### src/rtl/pipeline_ctrl.sv
// rtl/pipeline_ctrl.sv - hazard/stall sequencer for the 5-stage pipeline
// Optional perf counters (stall_cnt, flush_cnt) enabled by defining PIPE_CTRL_PERF_EN.
module pipeline_ctrl #(
  parameter int REG_W   = 5,
  parameter int MDU_LAT = 32
`ifdef PIPE_CTRL_PERF_EN
  , parameter int CNT_W = 32
`endif
) (
  input  logic             clk,
  input  logic             rst,
  input  logic [REG_W-1:0] id_rs,
  input  logic [REG_W-1:0] id_rt,
  input  logic             id_uses_rs,
  input  logic             id_uses_rt,
  input  logic             ex_is_load,
  input  logic [REG_W-1:0] ex_rd,
  input  logic             ex_mdu_start,
  input  logic             ex_branch_tkn,
  input  logic             mem_access,
  input  logic             mem_ready,
  output logic             en_pc,
  output logic             en_ifid,
  output logic             en_idex,
  output logic             en_exmem,
  output logic             en_memwb,
  output logic             flush_ifid,
  output logic             bubble_idex,
  output logic             bubble_memwb,
  output logic             mdu_busy
`ifdef PIPE_CTRL_PERF_EN
  , output logic [CNT_W-1:0] stall_cnt,
  output logic [CNT_W-1:0] flush_cnt
`endif
);

  localparam int MB = $clog2(MDU_LAT);

  typedef enum logic [0:0] {RUN, MDU_WAIT} state_t;

  state_t        state, state_next;
  logic [MB-1:0] mdu_cnt, mdu_cnt_next;

  logic mem_stall;
  logic load_use;
  logic mdu_freeze;
  logic mdu_release;

  assign mem_stall   = mem_access & ~mem_ready;
  assign load_use    = ex_is_load & (ex_rd != '0) &
                       ((id_uses_rs & (id_rs == ex_rd)) |
                        (id_uses_rt & (id_rt == ex_rd)));
  assign mdu_freeze  = ((state == RUN) & ex_mdu_start) |
                       ((state == MDU_WAIT) & (mdu_cnt != '0));
  assign mdu_release = (state == MDU_WAIT) & (mdu_cnt == '0);

  always_ff @(posedge clk) begin
    if (rst) begin
      state   <= RUN;
      mdu_cnt <= '0;
    end else begin
      state   <= state_next;
      mdu_cnt <= mdu_cnt_next;
    end
  end

  // The MDU runs on its own, so the countdown continues through memory stalls;
  // only the start and the release wait for the pipeline to be free to move.
  always_comb begin
    state_next   = state;
    mdu_cnt_next = mdu_cnt;
    case (state)
      RUN: begin
        if (ex_mdu_start & ~mem_stall) begin
          mdu_cnt_next = MB'(MDU_LAT - 1);
          state_next   = MDU_WAIT;
        end
      end
      MDU_WAIT: begin
        if (mdu_cnt != '0)
          mdu_cnt_next = mdu_cnt - MB'(1);
        else if (~mem_stall)
          state_next = RUN;
      end
      default: state_next = RUN;
    endcase
  end

  always_comb begin
    en_pc        = 1'b1;
    en_ifid      = 1'b1;
    en_idex      = 1'b1;
    en_exmem     = 1'b1;
    en_memwb     = 1'b1;
    flush_ifid   = 1'b0;
    bubble_idex  = 1'b0;
    bubble_memwb = 1'b0;
    mdu_busy     = 1'b0;
    if (rst) begin
      en_pc        = 1'b0;
      en_ifid      = 1'b0;
      en_idex      = 1'b0;
      en_exmem     = 1'b0;
      en_memwb     = 1'b0;
      flush_ifid   = 1'b1;
      bubble_idex  = 1'b1;
      bubble_memwb = 1'b1;
    end else if (mem_stall) begin
      en_pc    = 1'b0;
      en_ifid  = 1'b0;
      en_idex  = 1'b0;
      en_exmem = 1'b0;
      en_memwb = 1'b0;
    end else if (mdu_freeze) begin
      en_pc        = 1'b0;
      en_ifid      = 1'b0;
      en_idex      = 1'b0;
      en_exmem     = 1'b0;
      bubble_memwb = 1'b1;
      mdu_busy     = 1'b1;
    end else if (mdu_release) begin
      // EX still holds the finishing MDU op: let it drain with no hazard action.
      en_pc = 1'b1;
    end else if (ex_branch_tkn) begin
      flush_ifid  = 1'b1;
      bubble_idex = 1'b1;
    end else if (load_use) begin
      en_pc       = 1'b0;
      en_ifid     = 1'b0;
      bubble_idex = 1'b1;
    end
  end

`ifdef PIPE_CTRL_PERF_EN
  always_ff @(posedge clk) begin
    if (rst) begin
      stall_cnt <= '0;
      flush_cnt <= '0;
    end else begin
      if (~en_pc & ~(&stall_cnt))
        stall_cnt <= stall_cnt + CNT_W'(1);
      if (flush_ifid & ~(&flush_cnt))
        flush_cnt <= flush_cnt + CNT_W'(1);
    end
  end
`endif

endmodule
### config.mk
export PLATFORM = ihp-sg13g2
export DESIGN_NAME = pipeline_ctrl
export DESIGN_NICKNAME = d
export VERILOG_FILES = /design/src/rtl/pipeline_ctrl.sv
export SDC_FILE = /design/constraint.sdc
export NUM_CORES = 1
export LEC_CHECK = 0
export BUFFER_PORTS_ARGS = -buffer_cell sg13g2_buf_2
export CAP_MARGIN = 20
export CORE_AREA = 35 35 98 101
export DETAILED_ROUTE_END_ITERATION = 6
export DIE_AREA = 0 0 133 136
export GPL_ROUTABILITY_DRIVEN = 0
export GPL_TIMING_DRIVEN = 0
export PLACE_DENSITY = 0.48
export SKIP_LAST_GASP = 1
export SLEW_MARGIN = 20
export SYNTH_ARGS = -nofsm -noshare
export SYNTH_HDL_FRONTEND = slang
export SYNTH_SLANG_ARGS = --single-unit
### constraint.sdc
create_clock -name clk -period 1.5 [get_ports clk]
set_clock_uncertainty 0.15 [all_clocks]
set_input_delay 0.225 -clock clk [delete_from_list [all_inputs] [get_ports clk]]
set_output_delay 0.225 -clock clk [all_outputs]
set_load 0.02 [all_outputs]
Word-level counts from Yosys, hierarchy flattened
Index checks and enable logic that the tools add are counted.

Add/sub/neg operators: 1. Equality and inequality tests: 4. Muxes and demuxes: 33. Bitwise operators: 14. Reduce and logical (&&, ||, !) cells: 4.

Operators by type and width (number): $mux W1 (29); $eq A5 B5 Y1 (2); $mux W5 (2); $pmux W5 S2 (1); $reduce_bool A5 Y1 (2); $and A1 B1 Y1 (9); $logic_not A5 Y1 (1); $sub A5 B1 Y5 const B (1); $ne A2 B1 Y1 const B (2); $not A1 Y1 (3); $or A1 B1 Y1 (2); $pmux W1 S2 (1); $reduce_and A2 Y1 (1).

Bits in registers: 6. Output and inout port bits: 9.

Logic depth before layout (Yosys ltp)
Gate-level depths: netlist of the first run.

Word-level depth: 10. Mapped depth: 6. Gate-level depth less buffers: 5.

Least setup slack after synthesis of the first run
OpenSTA, ideal clock, no wires.

Path kind: register to output. Start point: reg mdu_cnt[0]. End point: out en_pc. Arrival time: 0.935 ns. Required time: 1.125 ns. Slack: 0.190 ns. Stages on the path, launching flop included: 7. Path buffers: 1. Path through: dfrbpq_1 > nor4_2 > nor2b_2 > a21o_2 > nand2_2 > a21oi_2 > buf_1.

Word-level cells in the longest chain between the ends: 6. Elaborated cells on any way between the ends: 9. Classes of those cells: mux: 4; bitwise: 3; reduce/logical: 2.

Ends and longest elaborated chain: from (decl) (line 42) `logic [MB-1:0] mdu_cnt, mdu_cnt_next;`; from (signal assigned) (line 63) `mdu_cnt <= mdu_cnt_next;`; $logic_not A5 Y1 / $reduce_bool A5 Y1 (equally long branches) (line 55, 54); $and A1 B1 Y1 (on tied branches) (line 55, 54); $mux W1 / $or A1 B1 Y1 (equally long branches); $mux W1 (*) (3 in a row); to (decl) (line 22) `output logic en_pc,`.

Mark *: on every way between the ends. The rest lies on a longest branch, timed or not.

Final worst setup path of the first run
Start point: reg mdu_cnt[2]. End point: out en_pc.

Word-level cells in the longest chain between the ends: 6. Elaborated cells on any way between the ends: 9. Classes of those cells: mux: 4; bitwise: 3; reduce/logical: 2.

Ends and longest elaborated chain: $logic_not A5 Y1 / $reduce_bool A5 Y1 (equally long branches) (line 55, 54); $and A1 B1 Y1 (on tied branches) (line 55, 54); $mux W1 / $or A1 B1 Y1 (equally long branches) (line 121, 53); $mux W1 (*) (line 114) `end else if (mdu_freeze) begin`; $mux W1 (*) (line 108) `end else if (mem_stall) begin`; $mux W1 (*) (line 99) `if (rst) begin`.

Marked as above.

==> impl_metrics.json, run 1 <==
{
  "status": "finished clean",
  "ys_seq_elements": 6,
  "startpoint_type": "flip-flop",
  "antenna_found_initial": 0,
  "diodes": 0,
  "gr-total-overflow": 0,
  "cp-end-kind": "output port",
  "clock_latency_ns": 0.15,
  "yosys_warnings": 1,
  "grt_max_degree": 9,
  "syn_inst": 69,
  "final_area_sq_mm": 0.00145,
  "hold_path_class": "in2reg",
  "die_x_um": 133,
  "dp_slack_ns": 0.0970,
  "vias_per_cell": 4.91,
  "dp.cells": 108,
  "pin_count": 33,
  "area_growth_pct": 45.1,
  "placed_area_sq_mm": 0.00134,
  "dieArea_sq_mm": 0.0181,
  "fin_tns_setup_ns": 0,
  "root_buffer": "buf_2",
  "path_max_fanout": 4,
  "dp_hpwl_mm": 2.69,
  "layoutNonFillerInstCount": 117,
  "grt_usage_pct": 2.36,
  "drv_fanout": 0,
  "fill_cells": 255,
  "multi_input_area_sq_um": 648,
  "r2r_slack_ns": 0.31,
  "finalHoldViolCount": 0,
  "crit_type": "reg2out",
  "peakVddDrop_v": 0.000672,
  "numCtsBuffers": 3,
  "finalCriticalPeriod_ns": 1.48,
  "cts_buffer_depth": 2,
  "yosys.area.top_type": "dfrbpq_1",
  "leakagePower_nw": 154,
  "drc": 0,
  "slew_headroom_pct": 93.0,
  "grt_setup_unrepaired": "yes",
  "fin_ws_ns": 0.0241,
  "grt_first_pass_wirelength_mm": 4.47,
  "ctsHoldBuffers": 0,
  "syn_avg_cell_area_sq_um": 14.5,
  "ys_seq_area_share_pct": 29.5,
  "wl_per_cell_um": 26.6,
  "ant_nets": 0,
  "drive_gt1_share_pct": 41.9,
  "seq_area_sq_um": 299,
  "final_nets": 143,
  "vias": 574,
  "drt_iter0_markers": 20,
  "powerDensity_mw_per_mm2": 347,
  "cap_violations": 0,
  "final_util_pct": 38.1,
  "post-route-period-util_pct": 98.4,
  "grt_pass1_vias": 650,
  "yosys-top-cells-area": "dfrbpq_1 (29%), xor2_1 (12%), a21oi_1 (7.3%)",
  "rows": 16,
  "arrival_ns": 1.10,
  "cp.required_ns": 1.12,
  "slew_viol_final": 0,
  "syn-cell-area_sq_um": 998,
  "start_util_pct": 26.2,
  "yosysTopAreaCellShare_pct": 29.5,
  "drt-pass1-iter-count": 2,
  "clkSinkCount": 6,
  "routed_wl_mm": 3.11,
  "synthTopCellsByCount": "a21oi_1 (8), xor2_1 (8), dfrbpq_1 (6), nor2_1 (6), nand2_1 (4)",
  "slowest_stage": "dfrbpq_2",
  "clk_pin_slew_ns": 0.05,
  "ys.flop_type": "dfrbpq_1",
  "design.core.area_sq_mm": 0.00380,
  "max_freq_mhz": 678,
  "numPortBuffers": 32,
  "cts_max_level": 1,
  "die_h_um": 136,
  "path_cells": "nor4_2 > nor2b_2 > a21o_2 > nand2_2 > a21oi_2 > buf_2 > buf_8",
  "setup_viol": 0,
  "max_slew.worst_pin.slew_ns": 0.175,
  "taps": 0,
  "max_stage_delay_ns": 0.19,
  "yosysUniqueCellTypes": 25,
  "tritoncts": "built"
}
## what timing repair did
item,4_1_cts,5_1_grt
setup buffers,4,2
setup endpoints to repair,3,5
resized for setup,2,5
pin swaps,1,1
## through the flow
| step | power (W) | hold WS (ns) |
|---|---|---|
| floorplan | 0.000347 | 0.128 |
| global placement | 0.000402 | 0.163 |
| detailed placement | 0.000406 | 0.172 |
| CTS | 0.000495 | 0.0420 |
| global route | 0.000531 | 0.0413 |
| finish | 0.000502 | 0.0476 |
## cells by family (layout without fill, tap and decap cells)
logic type / count (synthesis) / in the layout / synth area share [%]
XOR/XNOR: 11 / 11 / 16.0
AO/OA/AOI/OAI: 19 / 19 / 21.3
other: 1 / 6 / 0.727
buffers and inverters: 5 / 48 / 4.91
flip-flops: 6 / 6 / 29.5
AND/OR/NAND/NOR: 27 / 27 / 27.6
## per-layer routing
layer	wire length (um)	vias up	global-route usage (%)
Metal5	0	-	0
Metal4	12	0	0
Metal3	1330	2	4.01
Metal2	1770	237	5.60
Metal1	-	335	-
## cells in the final DEF (no fill, tap or decap), drive strengths merged
master	count
dfrbpq	6
inv	2
nor2	6
nor3	2
o21ai	2
a22oi	1
tiehi	6
nor4	3
nand3	3
xor2	8
or4	1
buf	46
a21oi	10
xnor2	3
a221oi	2
a21o	4
nor2b	3
nand2b	1
nand2	5
and2	3
## sequential cells by signal, indices dropped and copies added (netlist names)
name,flops
state,1
mdu_cnt,5
## cell type report
cell class	count	area share, %
Multi-Input combinational cell	57	44.7
Timing Repair Buffer	40	26.1
Sequential cell	6	20.7
Tie cell	6	3.01
Buffer	3	2.88
Clock buffer	3	1.88
Inverter	2	0.752
## power breakdown
group          switching, W  internal [W]
logic             0.0000846     0.0000881
registers         0.0000101      0.000242
clock network     0.0000381     0.0000393
## worst max-delay path: cells and delay by family (launching register included)
kind	cells	cell delay [ns]
simple gates	3	0.39
buf+inv	2	0.16
flops	1	0.19
compound gates	2	0.21
## worst paths after layout
kind / startpoint / end / cells after the start
worst max-delay path: mdu_cnt[2]$_SDFFE_PP0P_ / en_pc / 7
worst min-delay path: rst / mdu_cnt[2]$_SDFFE_PP0P_ / 2
worst max register to register: state$_SDFF_PP0_ / mdu_cnt[3]$_SDFFE_PP0P_ / 5
worst min register to register: mdu_cnt[4]$_SDFFE_PP0P_ / mdu_cnt[4]$_SDFFE_PP0P_ / 2
(Power assumes the default switching activity.)
==> inputs of run 2 (changes only) <==
--- a/config.mk
+++ b/config.mk
@@ -13,6 +13,7 @@
 export GPL_ROUTABILITY_DRIVEN = 0
 export GPL_TIMING_DRIVEN = 0
 export PLACE_DENSITY = 0.48
+export REMOVE_ABC_BUFFERS = 1
 export SKIP_LAST_GASP = 1
 export SLEW_MARGIN = 20
 export SYNTH_ARGS = -nofsm -noshare
==> impl_metrics.json, run 2 (same netlist as run 1, synthesis figures left out) <==
{
  "status": "finished clean",
  "cp_top_family": "simple AND/OR/NAND/NOR gates",
  "numPortBuffers": 32,
  "fin_tns_setup_ns": 0,
  "clock_latency_ns": 0.15,
  "cp.buffers_inverters": 1,
  "rows": 16,
  "drt_iter0_markers": 42,
  "drt-pass1-iter-count": 3,
  "slowest_stage": "dfrbpq_2",
  "ant_nets": 0,
  "crit_type": "reg2out",
  "mostFrequentLayoutCell": "buf_2",
  "die_x_um": 133,
  "start_util_pct": 26.2,
  "metal3_usage_pct": 3.95,
  "wl_metal2_mm": 1.62,
  "cts_buffer_depth": 2,
  "pin_count": 33,
  "gr-max-usage-layer": "Metal2",
  "arrival_ns": 1.07,
  "cap_violations": 0,
  "diodes": 0,
  "drive_gt1_share_pct": 40.9,
  "drv_fanout": 0,
  "drc": 0,
  "finalCriticalPeriod_ns": 1.45,
  "vias_per_cell": 5.23,
  "grtUsagemetal2_pct": 5.45,
  "clkSinkCount": 6,
  "holdWs_ns": 0.0554,
  "routed_wl_mm": 2.96,
  "path_cells": "nor4_2 > nor2b_2 > a21o_2 > nand2_2 > a21oi_2 > buf_2",
  "path_max_fanout": 6,
  "wl_per_cell_um": 26.9,
  "peakVddDrop_v": 0.00288,
  "startpoint_type": "flip-flop",
  "fin_ws_ns": 0.0512,
  "dp_hpwl_mm": 2.63,
  "max_freq_mhz": 690,
  "max_slew.worst_pin.slew_ns": 0.165,
  "clk_pin_slew_ns": 0.04,
  "area_growth_pct": 34.9,
  "post-route-period-util_pct": 96.6,
  "cp.required_ns": 1.12,
  "slew_viol_final": 0,
  "hold_path_class": "in2reg",
  "grtUsagemetal4_pct": 0,
  "grt_first_pass_wirelength_mm": 4.35,
  "grt_pass1_vias": 634,
  "placed_area_sq_mm": 0.00130,
  "metal3_length_mm": 1.33,
  "grt_max_degree": 9,
  "grt_usage_pct": 2.31,
  "design.core.area_sq_mm": 0.00380,
  "cts_max_level": 1,
  "final_nets": 136,
  "antenna_found_initial": 0,
  "cp-end-kind": "output port",
  "powerDensity_mw_per_mm2": 354,
  "wl_metal4_um": 0,
  "tritoncts": "built",
  "top_register": "mdu_cnt",
  "root_buffer": "buf_2",
  "dp_slack_ns": 0.108,
  "leakagePower_nw": 160,
  "dieArea_sq_mm": 0.0181,
  "taps": 0,
  "largest_reg_flops": 5,
  "die_h_um": 136,
  "numCtsBuffers": 3,
  "finalHoldViolCount": 0,
  "setup_viol": 0,
  "vias": 575,
  "largestRegisters": "mdu_cnt (5), state (1)",
  "gr-total-overflow": 0,
  "final_area_sq_mm": 0.00135,
  "max_stage_delay_ns": 0.21,
  "slew_headroom_pct": 93.4,
  "final_cell_mix": "buf_2 (36), a21oi_1 (8), xor2_1 (8)",
  "grt_setup_unrepaired": "yes"
}
[run 2: final cells by class]
cell class	count	area (sq um)
flip-flops and latches	6	296
inverters	2	10.9
clock buffers	3	27.2
tie cells	6	43.5
fillers	256	2460
multi-input cells	57	648
repair buffers	36	321
[run 2: path summary, 6_finish.rpt]
kind	cells after the start	to	from	slack, ns
setup / recovery	6	en_ifid	mdu_cnt[0]$_SDFFE_PP0P_	0.05
hold / removal	2	mdu_cnt[2]$_SDFFE_PP0P_	rst	0.06
setup reg to reg	6	mdu_cnt[2]$_SDFFE_PP0P_	mdu_cnt[0]$_SDFFE_PP0P_	0.33
hold reg to reg	2	mdu_cnt[4]$_SDFFE_PP0P_	mdu_cnt[4]$_SDFFE_PP0P_	0.17
[run 2: stage by stage]
step,util [%],total power [W],instances
after floorplan,-,0.000340,71
after global placement,33.8,0.000395,103
after detailed placement,34.2,0.000398,105
after CTS,34.9,0.000473,108
after global routing,35.4,0.000502,110
final,35.4,0.000477,110
[run 2: repair_timing]
| item | CTS | global route |
|---|---|---|
| hold buffers | 0 | 0 |
| gates resized for setup | 0 | 2 |
| setup buffers | 0 | 2 |
| setup endpoints to repair | 0 | 5 |
[run 2: power breakdown]
part,internal [W],switching [W]
Combinational,0.0000716,0.0000758
Clock,0.0000392,0.0000354
Sequential,0.000241,0.0000138
[run 2: routing by layer]
metal / part of all wire [%] / up-vias
Metal2: 55 / 255
Metal1: - / 320
Metal5: 0 / -
Metal3: 45 / 0
Metal4: 0 / 0
==> inputs of run 3 (changes only) <==
--- a/config.mk
+++ b/config.mk
@@ -5,6 +5,7 @@
 export SDC_FILE = /design/constraint.sdc
 export NUM_CORES = 1
 export LEC_CHECK = 0
+export ABC_AREA = 1
 export BUFFER_PORTS_ARGS = -buffer_cell sg13g2_buf_2
 export CAP_MARGIN = 20
 export CORE_AREA = 35 35 98 101
@@ -12,7 +13,7 @@
 export DIE_AREA = 0 0 133 136
 export GPL_ROUTABILITY_DRIVEN = 0
 export GPL_TIMING_DRIVEN = 0
-export PLACE_DENSITY = 0.48
+export PLACE_DENSITY = 0.49
 export REMOVE_ABC_BUFFERS = 1
 export SKIP_LAST_GASP = 1
 export SLEW_MARGIN = 20
==> constraint.sdc (replaced) <==
create_clock -name clk -period 1.8 [get_ports clk]
set_clock_uncertainty 0.15 [all_clocks]
set_input_delay 0.27 -clock clk [delete_from_list [all_inputs] [get_ports clk]]
set_output_delay 0.27 -clock clk [all_outputs]
set_load 0.02 [all_outputs]
==> impl_metrics.json, run 3 <==
{
  "status": "finished clean",
  "powerDensity_mw_per_mm2": 290,
  "grt_first_pass_wirelength_mm": 4.33,
  "setup_viol": 0,
  "grt_setup_unrepaired": "no",
  "ys.flop_type": "dfrbpq_1",
  "drt_iter0_markers": 26,
  "yosysTopAreaCellShare_pct": 29.4,
  "leakagePower_nw": 154,
  "area_growth_pct": 33.9,
  "clock_latency_ns": 0.15,
  "path_cells": "nor2_2 > nand4_1 > nand2_2 > nand2_2 > nor2b_2 > nor2b_1 > buf_2",
  "synth_compound_area_share_pct": 13.6,
  "slew_headroom_pct": 92.9,
  "final_nets": 152,
  "peakVddDrop_v": 0.00100,
  "cts_max_level": 1,
  "cp.required_ns": 1.38,
  "pin_count": 33,
  "min_from": "rst",
  "max_slew.worst_pin.slew_ns": 0.179,
  "die_h_um": 136,
  "routed_wl_mm": 2.95,
  "syn-cell-area_sq_um": 1000,
  "taps": 0,
  "diodes": 0,
  "tritoncts": "built",
  "synthTopCellsByCount": "nand2_1 (15), inv_1 (12), nor2_1 (10), a21oi_1 (8), o21ai_1 (7)",
  "vias_per_cell": 4.69,
  "cap_violations": 0,
  "path_max_fanout": 4,
  "finalCriticalPeriod_ns": 1.53,
  "top_register": "mdu_cnt",
  "clkSinkCount": 6,
  "dp_slack_ns": 0.414,
  "drc": 0,
  "ys_seq_elements": 6,
  "r2r_slack_ns": 0.75,
  "r2r_start": "mdu_cnt[0]$_SDFFE_PP0P_",
  "post-route-period-util_pct": 84.8,
  "arrival_ns": 1.11,
  "r2r_cells": 6,
  "fin_tns_setup_ns": 0,
  "finalHoldViolCount": 0,
  "cpMostUsedCell": "nand2_2",
  "cp_top_family": "simple AND/OR/NAND/NOR gates",
  "vias": 591,
  "cp-end-kind": "output port",
  "final_cell_mix": "buf_2 (35), nand2_1 (15), inv_1 (12)",
  "cp.buffers_inverters": 1,
  "root_buffer": "buf_2",
  "ctsResizeCount": 0,
  "synthSimpleGateAreaFrac_pct": 36.7,
  "dp.cells": 123,
  "layoutNonFillerInstCount": 126,
  "hold_path_class": "in2reg",
  "timing.rr.end": "mdu_cnt[1]$_SDFFE_PP0P_",
  "drt-pass1-iter-count": 4,
  "slew_viol_final": 0,
  "crit_path_end": "en_pc",
  "drive_gt1_share_pct": 31.0,
  "gr-total-overflow": 0,
  "worstSetupPathDepth": 7,
  "syn_avg_cell_area_sq_um": 11.4,
  "fin_ws_ns": 0.274,
  "dp_hpwl_mm": 2.67,
  "numPortBuffers": 32,
  "synth_xor_area_share_pct": 11.6,
  "synth_mux_area_share_pct": 0,
  "yosys-top-cells-area": "dfrbpq_1 (29%), nand2_1 (11%), a21oi_1 (7.3%)",
  "design.core.area_sq_mm": 0.00380,
  "numCtsBuffers": 3,
  "crit_type": "reg2out",
  "largest_reg_flops": 5,
  "startpoint_type": "flip-flop",
  "ant_nets": 0,
  "cts_buffer_depth": 2,
  "grt_usage_pct": 2.35,
  "cts_setup_buffers": 0,
  "synth_comb_area_leader": "simple AND/OR/NAND/NOR gates",
  "rows": 16,
  "yosys_warnings": 1,
  "grt_pass1_vias": 637,
  "ctsHoldBuffers": 0,
  "synth_most_common_cell": "nand2_1",
  "largestRegisters": "mdu_cnt (5), state (1)",
  "fill_cells": 279,
  "grt_max_degree": 8,
  "start_util_pct": 26.3,
  "worstSetupStartpoint": "mdu_cnt[0]$_SDFFE_PP0P_",
  "dieArea_sq_mm": 0.0181,
  "yosys.area.top_type": "dfrbpq_1",
  "drv_fanout": 0,
  "max_stage_delay_ns": 0.18,
  "wl_per_cell_um": 23.4,
  "antenna_found_initial": 0,
  "die_x_um": 133,
  "max_freq_mhz": 655,
  "syn_inst": 88,
  "slowest_stage": "dfrbpq_1",
  "mostFrequentLayoutCell": "buf_2",
  "ys_seq_area_share_pct": 29.4,
  "yosysUniqueCellTypes": 19,
  "clk_pin_slew_ns": 0.04
}
==> run 3: cell count changes in the layout (fill, tap and decap cells not counted), sizes merged, moves of 3 or more <==
cell and change:
nand2 +12, inv +10, nor2 +5, o21ai +5
a21o -4, buf -4, nor2b +4, xor2 -4
and2 -3
==> run 3: kinds of logic (layout without fill, tap and decap cells) <==
logic type	count (synthesis)	count (layout)
buffers and inverters	14	47
flip-flops	6	6
AO/OA/AOI/OAI	15	15
AND/OR/NAND/NOR	44	44
XOR/XNOR	8	8
other	1	6
==> run 3: worst min-delay path by stage <==
stage	endpoint	slack [ns]	cells past startpoint
after CTS	state$_SDFF_PP0_	0.12	2
after detailed placement	mdu_cnt[4]$_SDFFE_PP0P_	0.14	2
after global routing	state$_SDFF_PP0_	0.11	2
after floorplan	mdu_cnt[4]$_SDFFE_PP0P_	0.12	2
after global placement	mdu_cnt[4]$_SDFFE_PP0P_	0.15	2
final	state$_SDFF_PP0_	0.12	2
==> run 3: final cells by class <==
cell class,count,area [sq um],area share (%)
Clock buffer,3,27.2,2.03
Inverter,12,65.3,4.88
Multi-Input combinational cell,67,619,46.2
Sequential cell,6,294,22.0
Tie cell,6,43.5,3.25
Timing Repair Buffer,32,290,21.7
==> run 3: power breakdown <==
group / total, W / internal, W / switching, W
sequential: 0.000208 / 0.000201 / 0.00000636
clock: 0.0000637 / 0.0000327 / 0.0000309
combinational: 0.000116 / 0.0000502 / 0.0000660
==> run 3: metal layers <==
layer / GRT usage [%] / part of all wire, % / routed length, um
Metal5: 0 / 0 / 0
Metal4: 0 / 0.24 / 7
Metal3: 3.95 / 44 / 1290
Metal2: 5.63 / 56 / 1650
==> run 3: metrics by stage <==
| step | power, W | area [sq um] | util (%) | hold slack (ns) |
|---|---|---|---|---|
| floorplan | 0.000281 | 1020 | - | 0.124 |
| CTS | 0.000394 | 1340 | 35.2 | 0.117 |
| global route | 0.000415 | 1340 | 35.2 | 0.108 |
| global placement | 0.000326 | 1310 | 34.5 | 0.149 |
| finish | 0.000388 | 1340 | 35.2 | 0.120 |
| detailed placement | 0.000328 | 1310 | 34.5 | 0.145 |
